[config.mk]
export PLATFORM = asap7
export DESIGN_NAME = usb_fifo_responder_flat
export DESIGN_NICKNAME = d
export VERILOG_FILES = /design/src/rtl/usb_fifo_responder_if.sv /design/src/rtl/usb_fifo_responder.sv /design/src/flat_wrapper.sv
export SDC_FILE = /design/constraint.sdc
export NUM_CORES = 1
export LEC_CHECK = 0
export ABC_AREA = 0
export BUFFER_PORTS_ARGS = -buffer_cell BUFx2_ASAP7_75t_R
export CAP_MARGIN = 15
export CORE_ASPECT_RATIO = 2
export CORE_UTILIZATION = 61
export CORNER = TC
export DETAILED_ROUTE_END_ITERATION = 6
export PLACE_DENSITY_LB_ADDON = 0.08
export SETUP_SLACK_MARGIN = 5.0
export SLEW_MARGIN = 20
export SYNTH_ARGS = -nofsm -noshare
export SYNTH_HDL_FRONTEND = slang
export SYNTH_SLANG_ARGS = --single-unit
[constraint.sdc]
# times in ps, capacitances in fF
create_clock -name clk -period 420 [get_ports clk]
set_clock_uncertainty 15 [all_clocks]
set_input_delay 21 -clock clk [delete_from_list [all_inputs] [get_ports clk]]
set_output_delay 21 -clock clk [all_outputs]
set_load 1 [all_outputs]
[src/rtl/usb_fifo_responder_if.sv]
// -----------------------------------------------------------------------------
// usb_fifo_responder_if
// Groups the FT245-style sequencer bus and the host-side RX/TX streams of the
// USB FIFO responder.
//   Sequencer bus : rd_n, wr_n, data_in (toward responder)
//                   data_out, data_oe, rxf_n, txe_n (toward sequencer)
//   Host RX stream: host_rx_data/host_rx_valid in, host_rx_ready out
//   Host TX stream: host_tx_data/host_tx_valid out, host_tx_ready in
// Modports:
//   master - the sequencer/host environment that drives the responder
//   slave  - the responder itself
// -----------------------------------------------------------------------------
interface usb_fifo_responder_if;
    logic       rd_n;
    logic       wr_n;
    logic [7:0] data_in;
    logic [7:0] data_out;
    logic       data_oe;
    logic       rxf_n;
    logic       txe_n;
    logic [7:0] host_rx_data;
    logic       host_rx_valid;
    logic       host_rx_ready;
    logic [7:0] host_tx_data;
    logic       host_tx_valid;
    logic       host_tx_ready;

    modport master (
        output rd_n, wr_n, data_in, host_rx_data, host_rx_valid, host_tx_ready,
        input  data_out, data_oe, rxf_n, txe_n, host_rx_ready, host_tx_data, host_tx_valid
    );

    modport slave (
        input  rd_n, wr_n, data_in, host_rx_data, host_rx_valid, host_tx_ready,
        output data_out, data_oe, rxf_n, txe_n, host_rx_ready, host_tx_data, host_tx_valid
    );
endinterface

[src/rtl/usb_fifo_responder.sv]
// -----------------------------------------------------------------------------
// usb_fifo_responder
// Device-side model of an FT245-style USB FIFO chip. Answers rd_n strobes with
// bytes from an RX FIFO (filled by the host stream) and captures bytes written
// under wr_n strobes into a TX FIFO (drained by the host stream).
// Ports:
//   clk, reset_n  - clock, asynchronous active-low reset
//   bus           - sequencer bus + host streams (slave modport)
//   clear_flags   - synchronous clear of the sticky flags
//   rx_level      - RX FIFO occupancy
//   tx_level      - TX FIFO occupancy
//   rd_underflow  - sticky: read strobe started while RX empty
//   wr_overflow   - sticky: write strobe started while TX full
// -----------------------------------------------------------------------------
module usb_fifo_responder #(
    parameter int RX_DEPTH        = 16,
    parameter int TX_DEPTH        = 16,
    parameter int RECOVERY_CYCLES = 2
) (
    input  logic                          clk,
    input  logic                          reset_n,
    usb_fifo_responder_if.slave           bus,
    input  logic                          clear_flags,
    output logic [$clog2(RX_DEPTH+1)-1:0] rx_level,
    output logic [$clog2(TX_DEPTH+1)-1:0] tx_level,
    output logic                          rd_underflow,
    output logic                          wr_overflow
);

    localparam int RXW = $clog2(RX_DEPTH + 1);
    localparam int TXW = $clog2(TX_DEPTH + 1);
    localparam int RXA = $clog2(RX_DEPTH);
    localparam int TXA = $clog2(TX_DEPTH);
    localparam int CW  = (RECOVERY_CYCLES < 1) ? 1 : $clog2(RECOVERY_CYCLES + 1);
    localparam logic [CW-1:0] REC_LOAD = CW'(RECOVERY_CYCLES);

    typedef enum logic [1:0] {R_IDLE = 2'd0, R_ACTIVE = 2'd1, R_RECOVER = 2'd2} rx_state_t;
    typedef enum logic [1:0] {T_IDLE = 2'd0, T_ACTIVE = 2'd1, T_RECOVER = 2'd2} tx_state_t;

    // RX FIFO storage and bookkeeping
    logic [7:0]     rx_mem_r [RX_DEPTH];
    logic [RXA-1:0] rx_wr_ptr_r, rx_rd_ptr_r;
    logic [RXW-1:0] rx_count_r;
    logic           rx_empty_s, rx_full_s, rx_push_s, rx_pop_s;

    // TX FIFO storage and bookkeeping
    logic [7:0]     tx_mem_r [TX_DEPTH];
    logic [TXA-1:0] tx_wr_ptr_r, tx_rd_ptr_r;
    logic [TXW-1:0] tx_count_r;
    logic           tx_empty_s, tx_full_s, tx_push_s, tx_pop_s;

    // RX FSM
    rx_state_t      rx_state_r, rx_state_s;
    logic [CW-1:0]  rx_cnt_r, rx_cnt_s;
    logic           rx_strobe_empty_r, rx_strobe_empty_s;
    logic           rx_uflow_set_s;

    // TX FSM
    tx_state_t      tx_state_r, tx_state_s;
    logic [CW-1:0]  tx_cnt_r, tx_cnt_s;
    logic           tx_oflow_set_s;

    logic           rd_underflow_r, wr_overflow_r;

    assign rx_empty_s = (rx_count_r == RXW'(0));
    assign rx_full_s  = (rx_count_r == RXW'(RX_DEPTH));
    assign tx_empty_s = (tx_count_r == TXW'(0));
    assign tx_full_s  = (tx_count_r == TXW'(TX_DEPTH));

    // Host push is gated by the registered count, so a pop at a full edge
    // cannot make room for a push at that same edge.
    assign rx_push_s = bus.host_rx_valid && !rx_full_s;
    assign tx_pop_s  = bus.host_tx_ready && !tx_empty_s;

    assign bus.host_rx_ready = !rx_full_s;
    assign bus.host_tx_valid = !tx_empty_s;
    assign bus.host_tx_data  = tx_empty_s ? 8'h00 : tx_mem_r[tx_rd_ptr_r];
    assign bus.data_oe       = !bus.rd_n;
    // Head only moves at the end of a strobe, so it is stable while rd_n is low.
    assign bus.data_out      = rx_empty_s ? 8'h00 : rx_mem_r[rx_rd_ptr_r];
    assign bus.rxf_n         = !(((rx_state_r == R_IDLE) && !rx_empty_s) ||
                                 ((rx_state_r == R_ACTIVE) && !rx_strobe_empty_r));
    assign bus.txe_n         = !((tx_state_r == T_IDLE) && !tx_full_s);

    assign rx_level     = rx_count_r;
    assign tx_level     = tx_count_r;
    assign rd_underflow = rd_underflow_r;
    assign wr_overflow  = wr_overflow_r;

    // RX FSM next-state: start strobe, pop at its end, then hold off for recovery.
    always_comb begin
        rx_state_s        = rx_state_r;
        rx_cnt_s          = rx_cnt_r;
        rx_strobe_empty_s = rx_strobe_empty_r;
        rx_pop_s          = 1'b0;
        rx_uflow_set_s    = 1'b0;
        case (rx_state_r)
            R_IDLE: begin
                if (!bus.rd_n) begin
                    rx_state_s        = R_ACTIVE;
                    rx_strobe_empty_s = rx_empty_s;
                    rx_uflow_set_s    = rx_empty_s;
                end else begin
                    rx_state_s = R_IDLE;
                end
            end
            R_ACTIVE: begin
                if (bus.rd_n) begin
                    // Only the sequencer pops RX, so a non-empty strobe still has its byte.
                    rx_pop_s   = !rx_strobe_empty_r;
                    rx_cnt_s   = REC_LOAD;
                    rx_state_s = (RECOVERY_CYCLES == 0) ? R_IDLE : R_RECOVER;
                end else begin
                    rx_state_s = R_ACTIVE;
                end
            end
            R_RECOVER: begin
                // Leaving when the count steps from 1 to 0 gives exactly
                // RECOVERY_CYCLES cycles in this state.
                if (rx_cnt_r <= CW'(1)) begin
                    rx_cnt_s   = CW'(0);
                    rx_state_s = R_IDLE;
                end else begin
                    rx_cnt_s   = rx_cnt_r - CW'(1);
                    rx_state_s = R_RECOVER;
                end
            end
            default: begin
                rx_state_s = R_IDLE;
                rx_cnt_s   = CW'(0);
            end
        endcase
    end

    // TX FSM next-state: exactly one capture at the strobe's first low edge.
    always_comb begin
        tx_state_s     = tx_state_r;
        tx_cnt_s       = tx_cnt_r;
        tx_push_s      = 1'b0;
        tx_oflow_set_s = 1'b0;
        case (tx_state_r)
            T_IDLE: begin
                if (!bus.wr_n) begin
                    tx_state_s     = T_ACTIVE;
                    tx_push_s      = !tx_full_s;
                    tx_oflow_set_s = tx_full_s;
                end else begin
                    tx_state_s = T_IDLE;
                end
            end
            T_ACTIVE: begin
                if (bus.wr_n) begin
                    tx_cnt_s   = REC_LOAD;
                    tx_state_s = (RECOVERY_CYCLES == 0) ? T_IDLE : T_RECOVER;
                end else begin
                    tx_state_s = T_ACTIVE;
                end
            end
            T_RECOVER: begin
                if (tx_cnt_r <= CW'(1)) begin
                    tx_cnt_s   = CW'(0);
                    tx_state_s = T_IDLE;
                end else begin
                    tx_cnt_s   = tx_cnt_r - CW'(1);
                    tx_state_s = T_RECOVER;
                end
            end
            default: begin
                tx_state_s = T_IDLE;
                tx_cnt_s   = CW'(0);
            end
        endcase
    end

    // FSM state, recovery counters and strobe-empty marker.
    always_ff @(posedge clk or negedge reset_n) begin
        if (!reset_n) begin
            rx_state_r        <= R_IDLE;
            rx_cnt_r          <= CW'(0);
            rx_strobe_empty_r <= 1'b0;
            tx_state_r        <= T_IDLE;
            tx_cnt_r          <= CW'(0);
        end else begin
            rx_state_r        <= rx_state_s;
            rx_cnt_r          <= rx_cnt_s;
            rx_strobe_empty_r <= rx_strobe_empty_s;
            tx_state_r        <= tx_state_s;
            tx_cnt_r          <= tx_cnt_s;
        end
    end

    // FIFO pointers and occupancy; pointers wrap naturally at power-of-2 depth.
    always_ff @(posedge clk or negedge reset_n) begin
        if (!reset_n) begin
            rx_wr_ptr_r <= RXA'(0);
            rx_rd_ptr_r <= RXA'(0);
            rx_count_r  <= RXW'(0);
            tx_wr_ptr_r <= TXA'(0);
            tx_rd_ptr_r <= TXA'(0);
            tx_count_r  <= TXW'(0);
        end else begin
            if (rx_push_s) rx_wr_ptr_r <= rx_wr_ptr_r + RXA'(1);
            if (rx_pop_s)  rx_rd_ptr_r <= rx_rd_ptr_r + RXA'(1);
            if (rx_push_s && !rx_pop_s)      rx_count_r <= rx_count_r + RXW'(1);
            else if (!rx_push_s && rx_pop_s) rx_count_r <= rx_count_r - RXW'(1);
            if (tx_push_s) tx_wr_ptr_r <= tx_wr_ptr_r + TXA'(1);
            if (tx_pop_s)  tx_rd_ptr_r <= tx_rd_ptr_r + TXA'(1);
            if (tx_push_s && !tx_pop_s)      tx_count_r <= tx_count_r + TXW'(1);
            else if (!tx_push_s && tx_pop_s) tx_count_r <= tx_count_r - TXW'(1);
        end
    end

    // FIFO data storage; contents need no reset since occupancy guards every read.
    always_ff @(posedge clk) begin
        if (rx_push_s) rx_mem_r[rx_wr_ptr_r] <= bus.host_rx_data;
        if (tx_push_s) tx_mem_r[tx_wr_ptr_r] <= bus.data_in;
    end

    // Sticky flags: a new violation at a clear edge takes priority.
    always_ff @(posedge clk or negedge reset_n) begin
        if (!reset_n) begin
            rd_underflow_r <= 1'b0;
            wr_overflow_r  <= 1'b0;
        end else begin
            if (rx_uflow_set_s)   rd_underflow_r <= 1'b1;
            else if (clear_flags) rd_underflow_r <= 1'b0;
            if (tx_oflow_set_s)   wr_overflow_r  <= 1'b1;
            else if (clear_flags) wr_overflow_r  <= 1'b0;
        end
    end

endmodule

[src/flat_wrapper.sv]
// flat-port wrapper written by rule: the top's interface ports become plain ports
module usb_fifo_responder_flat 
#(
    parameter int RX_DEPTH        = 16,
    parameter int TX_DEPTH        = 16,
    parameter int RECOVERY_CYCLES = 2
)
  (clk, reset_n, clear_flags, rx_level, tx_level, rd_underflow, wr_overflow, bus_rd_n, bus_wr_n, bus_data_in, bus_host_rx_data, bus_host_rx_valid, bus_host_tx_ready, bus_data_out, bus_data_oe, bus_rxf_n, bus_txe_n, bus_host_rx_ready, bus_host_tx_data, bus_host_tx_valid);
  usb_fifo_responder_if bus_i ();
  input  logic clk;
  input  logic reset_n;
  input  logic clear_flags;
  output logic [$clog2(RX_DEPTH+1)-1:0] rx_level;
  output logic [$clog2(TX_DEPTH+1)-1:0] tx_level;
  output logic rd_underflow;
  output logic wr_overflow;
  input wire logic [$bits(bus_i.rd_n)-1:0] bus_rd_n;
  input wire logic [$bits(bus_i.wr_n)-1:0] bus_wr_n;
  input wire logic [$bits(bus_i.data_in)-1:0] bus_data_in;
  input wire logic [$bits(bus_i.host_rx_data)-1:0] bus_host_rx_data;
  input wire logic [$bits(bus_i.host_rx_valid)-1:0] bus_host_rx_valid;
  input wire logic [$bits(bus_i.host_tx_ready)-1:0] bus_host_tx_ready;
  output wire logic [$bits(bus_i.data_out)-1:0] bus_data_out;
  output wire logic [$bits(bus_i.data_oe)-1:0] bus_data_oe;
  output wire logic [$bits(bus_i.rxf_n)-1:0] bus_rxf_n;
  output wire logic [$bits(bus_i.txe_n)-1:0] bus_txe_n;
  output wire logic [$bits(bus_i.host_rx_ready)-1:0] bus_host_rx_ready;
  output wire logic [$bits(bus_i.host_tx_data)-1:0] bus_host_tx_data;
  output wire logic [$bits(bus_i.host_tx_valid)-1:0] bus_host_tx_valid;
  assign bus_i.rd_n = bus_rd_n;
  assign bus_i.wr_n = bus_wr_n;
  assign bus_i.data_in = bus_data_in;
  assign bus_i.host_rx_data = bus_host_rx_data;
  assign bus_i.host_rx_valid = bus_host_rx_valid;
  assign bus_i.host_tx_ready = bus_host_tx_ready;
  assign bus_data_out = bus_i.data_out;
  assign bus_data_oe = bus_i.data_oe;
  assign bus_rxf_n = bus_i.rxf_n;
  assign bus_txe_n = bus_i.txe_n;
  assign bus_host_rx_ready = bus_i.host_rx_ready;
  assign bus_host_tx_data = bus_i.host_tx_data;
  assign bus_host_tx_valid = bus_i.host_tx_valid;
  usb_fifo_responder #(.RX_DEPTH(RX_DEPTH), .TX_DEPTH(TX_DEPTH), .RECOVERY_CYCLES(RECOVERY_CYCLES)) u_core (.clk(clk), .reset_n(reset_n), .bus(bus_i), .clear_flags(clear_flags), .rx_level(rx_level), .tx_level(tx_level), .rd_underflow(rd_underflow), .wr_overflow(wr_overflow));
endmodule
==> impl_metrics.py, run 1 <==
metrics = {
    "clocking": {
        "clk_path_buf_depth": 3,
        "cts-root-buf": "BUFx8",
        "cts_buffers": 15,
        "h-tree-depth": 1,
        "cts_tree": "done",
        "clkSlewWorstSetupHoldPaths_ps": 26,
        "clk_latency_ps": 87,
        "clock-sinks": 293,
    },
    "yosys": {
        "ys.flop_type": "DFFHQNx1",
        "ys_types": 37,
        "async_flop_share_pct": 12.6,
        "syn-cell-area_sq_um": 204,
        "netlist_instances": 1570,
        "avgSynthCellArea_sq_um": 0.130,
        "synth_seq_area_share_pct": 43.5,
        "synth_warnings": 1,
        "ys_ff_latch": 293,
    },
    "critical_path": {
        "crit_start": "u_core.rx_state_r[0]",
        "critical_path.endpoint": "u_core.rx_level[3]",
        "slowest_delay_ps": 81,
        "cp.required_ps": 469,
        "critPathCaptureType": "register",
        "timing.rr.end": "u_core.rx_level[3]",
        "cp_max_fo": 7,
        "r2r_slack_ps": 23,
        "cp.arrival_ps": 447,
        "cp_top_family": "simple AND/OR/NAND/NOR gates",
        "r2r_start": "u_core.rx_state_r[0]",
        "crit_top_cell": "FAx1",
        "critPathKind": "register to register",
        "crit_path_top_delay_cell": "DFFASRHQNx1",
        "cp.depth": 8,
        "startpoint_type": "register",
        "critical_path.cell_chain": "INVx1 > AND4x1 > NOR2x1 > FAx1 > FAx1 > AND3x1 > AO21x1 > XNOR2x2",
        "critPathBufInv": 1,
        "rr_worst_depth": 8,
    },
    "place": {
        "gp_congestion": 0.583,
        "dp_hpwl_mm": 2.87,
        "io_buffers": 55,
    },
    "global_routing": {
        "grt.overflow.total": 0,
        "grt_pass1_wl_mm": 6.30,
        "grt_max_degree": 38,
        "grt_pass1_vias": 12402,
        "gr-usage-all-layers_pct": 11.7,
    },
    "sta": {
        "tns_ps": 0,
        "hold_violations": 0,
        "slew_violations": 0,
        "period_minus_slack_ps": 397,
        "slew-limit-headroom_pct": 45.9,
        "setup_viol": 0,
        "max_freq_mhz": 2520,
        "fin_crit_sh_pct": 94.5,
        "worstMarginPinSlew_ps": 173,
        "worst_hold_slack_ps": 2.18,
        "rsz0062_at_grt": "false",
    },
    "pwr": {
        "power_density_nw_per_um2": 20700,
        "irDropWorstVdd_mv": 5.08,
        "p_leak_nw": 164,
    },
    "floorplan": {
        "io_pins": 56,
        "die_x_um": 14.9,
        "die_h_um": 27.8,
        "start_util_pct": 61.8,
        "fp-row-count": 95,
        "dieArea_sq_um": 415,
        "core-area_sq_um": 330,
    },
    "drt": {
        "first_iter_violations": 300,
        "num_vias": 13393,
        "routed_via_density": 7.28,
        "drc": 0,
        "ant_nets": 0,
        "wl_mm": 4.06,
        "routedWlPerCell_um": 2.21,
        "drt_pre_antenna_iters": 4,
    },
    "final_layout": {
        "final_cell_mix": "DFFHQNx1, NAND2x1, AO21x1",
        "fillers": 1750,
        "drive_gt1_share_pct": 28.2,
        "finalCoreUtilization_pct": 65.9,
        "layout.nets": 1668,
        "antenna_cells": 0,
        "syn_to_final_growth_pct": 6.74,
        "layout_commonest_cell": "DFFHQNx1",
    },
    "worst_hold_path": {
        "hp-class": "input pin to register",
    },
    "run": {
        "cap_violations": 0,
    },
    "outcome": {
        "status": "finished clean",
    },
}
-- worst min-delay path, stage by stage --
cell    delay, ps
BUFx2          15
BUFx2          17
BUFx2          34
OA21x2         32
-- metrics by stage --
step / instance area, sq um / power, mW / setup slack [ps] / std cells
final: 217 / 4.50 / 22.9 / 1840
after global routing: 217 / 4.65 / 11.1 / 1840
after CTS: 217 / 4.51 / 6.36 / 1838
after detailed placement: 207 / 3.97 / 29.7 / 1758
after global placement: 207 / 3.94 / 42.2 / 1758
after floorplan: 205 / 3.68 / 17.2 / 1606
-- what timing repair did --
| action | in CTS | in global routing |
|---|---|---|
| setup buffers | 1 | 1 |
| hold buffers | 54 | 1 |
| endpoints found under the setup margin | 9 | 12 |
| resized for setup | 3 | 2 |
| endpoints found under the hold margin | 310 | 1 |
-- synth_stat cells (7+ instances only) --
master	n	area, sq um
DFFHQNx1	256	74.6
NAND2x1	229	20.0
AO21x1	187	16.4
NOR2x1	181	15.8
INVx1	170	7.44
OA211x2	129	15.0
BUFx2	92	6.71
OA21x2	84	8.57
DFFASRHQNx1	37	14.0
BUFx3	26	2.27
OA33x2	24	3.50
OR4x1	22	2.25
AND4x1	21	2.14
XNOR2x2	18	2.89
AND3x1	16	1.40
AND2x2	10	0.875
OAI21x1	10	1.17
AND5x2	8	2.33
BUFx6f	7	1.02
OR3x1	7	0.612
-- sequential cells by signal, indices dropped and copies added (netlist names) --
name	count
u_core.tx_cnt_r	2
u_core.tx_state_r	2
u_core.rx_mem_r	128
u_core.rx_wr_ptr_r	4
u_core.tx_wr_ptr_r	4
u_core.rx_cnt_r	2
u_core.tx_level	5
u_core.rx_strobe_empty_r	1
u_core.rx_rd_ptr_r	4
u_core.rx_state_r	2
u_core.rd_underflow	1
u_core.tx_mem_r	128
u_core.tx_rd_ptr_r	4
u_core.wr_overflow	1
u_core.rx_level	5
-- cell families (layout without fill, tap and decap cells) --
kind of cell	count (synthesis)	after routing	share of synthesized area [%]
flops	293	293	43.5
fa+ha+maj	4	4	0.365
compound gates	441	441	22.4
simple gates	510	510	23.2
buf+inv	302	346	8.93
other cells	1	37	0.0215
xor+xnor	19	19	1.50
-- report_power, final --
group          switching, mW  leakage, nW  internal [mW]
clock                  0.273         8.29          0.266
combinational          0.922         90.9           1.13
sequential             0.347         64.8           1.57
total                   1.54          164           2.96
-- layer usage --
metal	wire length (um)	share of wire (%)	GRT usage [%]
M6	0	0	0
M2	1310	32	21.7
M5	161	4.0	3.23
M7	0	0	0
M4	214	5.3	1.37
M3	2380	58	29.6
-- worst min path at each step --
stage | startpoint | end | slack, ps | cells past startpoint
2_1_floorplan | reset_n | u_core.rd_underflow | -15 | 0
3_3_place_gp | clear_flags | u_core.rd_underflow | 21 | 2
3_5_place_dp | clear_flags | u_core.rd_underflow | 22 | 2
4_1_cts | bus_host_tx_ready | u_core.tx_level[3] | 1 | 5
5_1_grt | bus_data_in[5] | u_core.tx_mem_r[6][5] | 1 | 4
6_report | bus_data_in[5] | u_core.tx_mem_r[2][5] | 2 | 4
-- area by class of cell --
type / count / area (sq um) / share of cell area, %
multi-input cells: 974 / 96.7 / 44.5
flip-flops and latches: 293 / 88.7 / 40.8
repair buffers: 150 / 11.8 / 5.41
inverters: 171 / 7.52 / 3.46
well taps: 190 / 5.54 / 2.55
clock buffers: 23 / 5.41 / 2.49
tie cells: 37 / 1.62 / 0.745
clock inverters: 2 / 0.117 / 0.0537
Power figures use the tool's default switching activity.
==> run 2: changes to the inputs <==
--- a/config.mk
+++ b/config.mk
@@ -12,7 +12,7 @@
 export CORE_UTILIZATION = 61
 export CORNER = TC
 export DETAILED_ROUTE_END_ITERATION = 6
-export PLACE_DENSITY_LB_ADDON = 0.08
+export PLACE_DENSITY = 0.81
 export SETUP_SLACK_MARGIN = 5.0
 export SLEW_MARGIN = 20
 export SYNTH_ARGS = -nofsm -noshare
==> run 2 against run 1 <==
Against the previous run: die area stayed put; worst setup slack worse by 2.2 ps; final area about the same; clock power fell by 2%; sequential share of layout area is essentially flat; combinational power about the same; via count fell by 0.60%; critical path depth unchanged; wire length is 3.3% lower; critical endpoint unchanged.
==> impl_metrics.py, run 2 (synthesized netlist as in run 1, its figures left out) <==
metrics = {
    "drt": {
        "num_vias": 13312,
        "routed_via_density": 7.25,
        "first_iter_violations": 383,
        "ant_nets": 0,
        "drc": 0,
        "drt_pre_antenna_iters": 4,
        "routedWlPerCell_um": 2.14,
        "wl_mm": 3.93,
    },
    "sta": {
        "slew_violations": 0,
        "worstMarginPinSlew_ps": 166,
        "hold_violations": 0,
        "tns_ps": 0,
        "slew-limit-headroom_pct": 48.3,
        "rsz0062_at_grt": "false",
        "fin_crit_sh_pct": 95.1,
        "period_minus_slack_ps": 399,
        "max_freq_mhz": 2500,
        "setup_viol": 0,
    },
    "final_layout": {
        "final_cell_mix": "DFFHQNx1, NAND2x1, AO21x1",
        "layout.nets": 1664,
        "antenna_cells": 0,
        "layout_commonest_cell": "DFFHQNx1",
        "drive_gt1_share_pct": 28.1,
        "syn_to_final_growth_pct": 6.65,
        "finalCoreUtilization_pct": 65.9,
        "largest_registers": "u_core.rx_mem_r: 128 flops, u_core.tx_mem_r: 128 flops",
    },
    "place": {
        "gp_congestion": 0.606,
        "dp_hpwl_mm": 2.75,
        "io_buffers": 55,
    },
    "global_routing": {
        "grt_pass1_wl_mm": 6.13,
        "grt_pass1_vias": 12417,
        "grt_max_degree": 62,
        "grt.overflow.total": 0,
        "gr-usage-all-layers_pct": 11.3,
    },
    "clocking": {
        "cts_buffers": 15,
        "clk_latency_ps": 85,
        "clkSlewWorstSetupHoldPaths_ps": 20,
        "h-tree-depth": 1,
        "cts_tree": "done",
        "clk_path_buf_depth": 3,
        "cts-root-buf": "BUFx8",
        "clock-sinks": 293,
    },
    "pwr": {
        "irDropWorstVdd_mv": 5.92,
        "power_density_nw_per_um2": 20600,
        "p_leak_nw": 164,
    },
    "outcome": {
        "status": "finished clean",
    },
    "floorplan": {
        "die_h_um": 27.8,
        "start_util_pct": 61.8,
        "fp-row-count": 95,
        "core-area_sq_um": 330,
        "die_x_um": 14.9,
        "dieArea_sq_um": 415,
        "io_pins": 56,
    },
    "critical_path": {
        "r2r_start": "u_core.rx_state_r[0]",
        "cp_max_fo": 7,
        "cp.required_ps": 470,
        "critPathKind": "register to register",
        "cp.arrival_ps": 449,
        "crit_start": "u_core.rx_state_r[0]",
        "startpoint_type": "register",
        "critPathCaptureType": "register",
    },
    "worst_hold_path": {
        "hp-class": "input pin to register",
        "timing.hold.worst.start": "bus_host_rx_data[3]",
    },
    "run": {
        "cap_violations": 0,
    },
}
[run 2: final cells by class]
cell class	count	area, sq um
well taps	190	5.54
flip-flops and latches	293	88.7
fillers	1638	112
tie cells	37	1.62
clock inverters	4	0.394
clock buffers	21	5.04
repair buffers	146	11.7
inverters	171	7.52
multi-input cells	974	96.7
[run 2: report_power, final]
group / total, mW / switching [mW] / internal (mW) / leakage [nW]
registers: 1.93 / 0.358 / 1.57 / 64.8
clock network: 0.528 / 0.275 / 0.253 / 8.13
logic: 2.03 / 0.903 / 1.13 / 90.9
[run 2: per-stage QoR]
step	power (mW)	std cells	hold slack (ps)	setup slack (ps)	cell area [sq um]
after floorplan	3.68	1606	-15.2	17.2	205
after global placement	3.92	1750	21.4	42.8	207
after detailed placement	3.94	1750	21.9	30.9	207
after CTS	4.47	1832	0.104	5.15	217
after global routing	4.62	1836	1.58	9.75	217
final	4.48	1836	2.77	20.7	217
[run 2: path summary, 6_finish.rpt]
kind,end,slack (ps),depth (start not counted)
worst max-delay path,u_core.rx_level[3],21,8
worst min-delay path,u_core.rx_mem_r[12][3],3,4
worst max register to register,u_core.rx_level[3],21,8
worst min register to register,u_core.tx_mem_r[5][4],37,1
max in group asynchronous,u_core.rx_wr_ptr_r[3],338,5
min in group asynchronous,u_core.rx_cnt_r[0],8,5
[run 2: timing repair]
item,CTS,global route
pin swaps,0,0
cloned,0,1
hold buffers,56,1
resized for setup,5,5
setup buffers,1,2
endpoints found under the setup margin,16,8
endpoints found under the hold margin,311,2
[run 2: worst max-delay path, cell delays in order (launching register included)]
cell         delay [ps]
DFFASRHQNx1          80
INVx1                29
AND4x1               57
NOR2x1               31
FAx1                 46
FAx1                 42
AND3x1               25
AO21x1               22
XNOR2x2              29
[run 2: layer usage]
metal  vias up  track usage, %  part of all wire (%)  routed length [um]
M1        5317               -                     -                   -
M7           -               0                     0                   0
M5           0            2.24                   3.0                 117
M6           0               0                     0                   0
M4          86            1.43                   6.4                 251
M3         613            29.1                    59                2330
M2        7296            20.8                    31                1230
==> run 3: changes to the inputs <==
--- a/config.mk
+++ b/config.mk
@@ -6,7 +6,7 @@
 export NUM_CORES = 1
 export LEC_CHECK = 0
 export ABC_AREA = 0
-export BUFFER_PORTS_ARGS = -buffer_cell BUFx2_ASAP7_75t_R
+export BUFFER_PORTS_ARGS = -buffer_cell BUFx4_ASAP7_75t_R
 export CAP_MARGIN = 15
 export CORE_ASPECT_RATIO = 2
 export CORE_UTILIZATION = 61
==> run 3 against run 2 <==
Against the previous run: final cell count rose by 0.54%; first-iteration DRC count rose by 29%; maximum frequency fell by 1.2%; count of clock-buffer cells in the layout fell by 1; global-route usage rose by 0.45 points; die area did not move; worst setup slack got worse by 4.9 ps; via count rose by 1.7%; critical path depth fell by 1; wire length rose by 3.5%; register-to-register slack barely moved; combinational power rose by 5%; critical path type is now register to output port; largest power group unchanged.
==> impl_metrics.py, run 3 (synthesized netlist as in run 1, its figures left out) <==
metrics = {
    "pwr": {
        "p_leak_nw": 169,
        "power_mw": 4.61,
        "power_density_nw_per_um2": 20900,
        "irDropWorstVdd_mv": 5.56,
    },
    "global_routing": {
        "grt_pass1_wl_mm": 6.34,
        "grt_pass1_vias": 12607,
        "grt.overflow.total": 0,
        "grt_max_degree": 38,
        "gr-usage-all-layers_pct": 11.7,
    },
    "drt": {
        "ant_nets": 0,
        "wirelength_m2_mm": 1.24,
        "route.m4.wl_um": 271,
        "routed_via_density": 7.34,
        "routedWlPerCell_um": 2.20,
        "drc": 0,
        "wl_mm": 4.07,
        "first_iter_violations": 494,
        "num_vias": 13543,
        "route.m3.wl_mm": 2.34,
        "drt_pre_antenna_iters": 5,
        "top_layer": "M7",
    },
    "clocking": {
        "clock-sinks": 293,
        "clkSlewWorstSetupHoldPaths_ps": 21,
        "h-tree-depth": 1,
        "clk_path_buf_depth": 3,
        "cts_buffers": 15,
        "cts-root-buf": "BUFx8",
        "clk_latency_ps": 84,
        "cts_tree": "done",
    },
    "place": {
        "gp_congestion": 0.622,
        "dpl_cell_area_sq_um": 209,
        "place_ws_ps": 28.6,
        "io_buffers": 55,
        "dp_hpwl_mm": 2.86,
        "placedCellCount": 1756,
    },
    "critical_path": {
        "cp.required_ps": 384,
        "cp.arrival_ps": 368,
        "critPathCaptureType": "output port",
        "startpoint_type": "register",
        "critPathKind": "register to output port",
        "r2r_slack_ps": 22,
        "r2r_start": "u_core.rx_level[3]",
        "crit_start": "u_core.rx_rd_ptr_r[0]",
        "cp_max_fo": 20,
        "timing.rr.end": "u_core.rx_level[3]",
        "rr_worst_depth": 8,
    },
    "floorplan": {
        "start_util_pct": 61.8,
        "dieArea_sq_um": 415,
        "io_pins": 56,
        "die_h_um": 27.8,
        "fp-row-count": 95,
        "die_x_um": 14.9,
        "core-area_sq_um": 330,
    },
    "final_layout": {
        "syn_to_final_growth_pct": 8.26,
        "fin_cells": 1846,
        "largest_registers": "u_core.rx_mem_r: 128 flops, u_core.tx_mem_r: 128 flops",
        "final_cell_mix": "DFFHQNx1, NAND2x1, AO21x1",
        "antenna_cells": 0,
        "drive_gt1_share_pct": 28.4,
        "layout_commonest_cell": "DFFHQNx1",
        "layout.nets": 1675,
        "finalCoreUtilization_pct": 66.9,
        "fin_area_sq_um": 220,
    },
    "sta": {
        "rsz0062_at_grt": "false",
        "slew_violations": 0,
        "fin_crit_sh_pct": 96.2,
        "hold_violations": 0,
        "max_freq_mhz": 2470,
        "worst_hold_slack_ps": 1.55,
        "tns_ps": 0,
        "setup_viol": 0,
        "slew-limit-headroom_pct": 46.8,
        "period_minus_slack_ps": 404,
        "worstMarginPinSlew_ps": 170,
        "fin_ws_ps": 15.8,
    },
    "worst_hold_path": {
        "hp-class": "input pin to asynchronous set/reset pin",
    },
    "outcome": {
        "status": "finished clean",
    },
    "run": {
        "cap_violations": 0,
    },
}
==> run 3: cell count changes in the layout (fill, tap and decap cells not counted), sizes merged <==
| cell | previous run | this run |
|---|---|---|
| BUF | 167 | 177 |
| CKINVDC | 0 | 1 |
| INV | 175 | 174 |
==> run 3: worst max path at each step <==
stage / to / slack [ps] / depth (start not counted)
floorplan: u_core.tx_level[3] / 17 / 11
global placement: u_core.rx_level[3] / 40 / 8
detailed placement: u_core.rx_level[3] / 29 / 8
CTS: bus_host_tx_data[1] / 10 / 6
global route: bus_data_out[0] / 5 / 7
finish: bus_data_out[5] / 16 / 7
==> run 3: metal layers <==
layer | track usage [%] | up-vias
M4 | 1.53 | 104
M5 | 3.99 | 8
M1 | - | 5338
M7 | 0 | -
M6 | 0 | 2
M3 | 29.5 | 667
M2 | 21.0 | 7424
==> run 3: timing repair <==
item | 4_1_cts | 5_1_grt
gates cloned | 1 | 0
setup buffers | 5 | 8
hold endpoints to repair | 310 | 0
endpoints found under the setup margin | 16 | 15
hold buffers | 52 | 0
resized for setup | 2 | 5
==> run 3: layout make-up <==
class                           instances  area [sq um]
Tie cell                               37          1.62
Clock inverter                          4         0.569
Multi-Input combinational cell        974          96.7
Inverter                              171          7.51
Clock buffer                           20          5.37
Timing Repair Buffer                  157          14.5
Sequential cell                       293          88.7
Fill cell                            1656           109
Tap cell                              190          5.54
==> run 3: critical path, cell delays in order (launching register included) <==
cell and delay [ps]:
DFFASRHQNx1 65, BUFx10 33, BUFx6f 33, NAND2x1 11
OA211x2 38, OR4x1 44, AND4x1 23, BUFx4 26
==> run 3: power by group <==
group / internal (mW) / switching, mW / leakage [nW]
Sequential: 1.57 / 0.357 / 64.8
Combinational: 1.20 / 0.924 / 95.5
Clock: 0.275 / 0.279 / 8.73
Total: 3.05 / 1.56 / 169
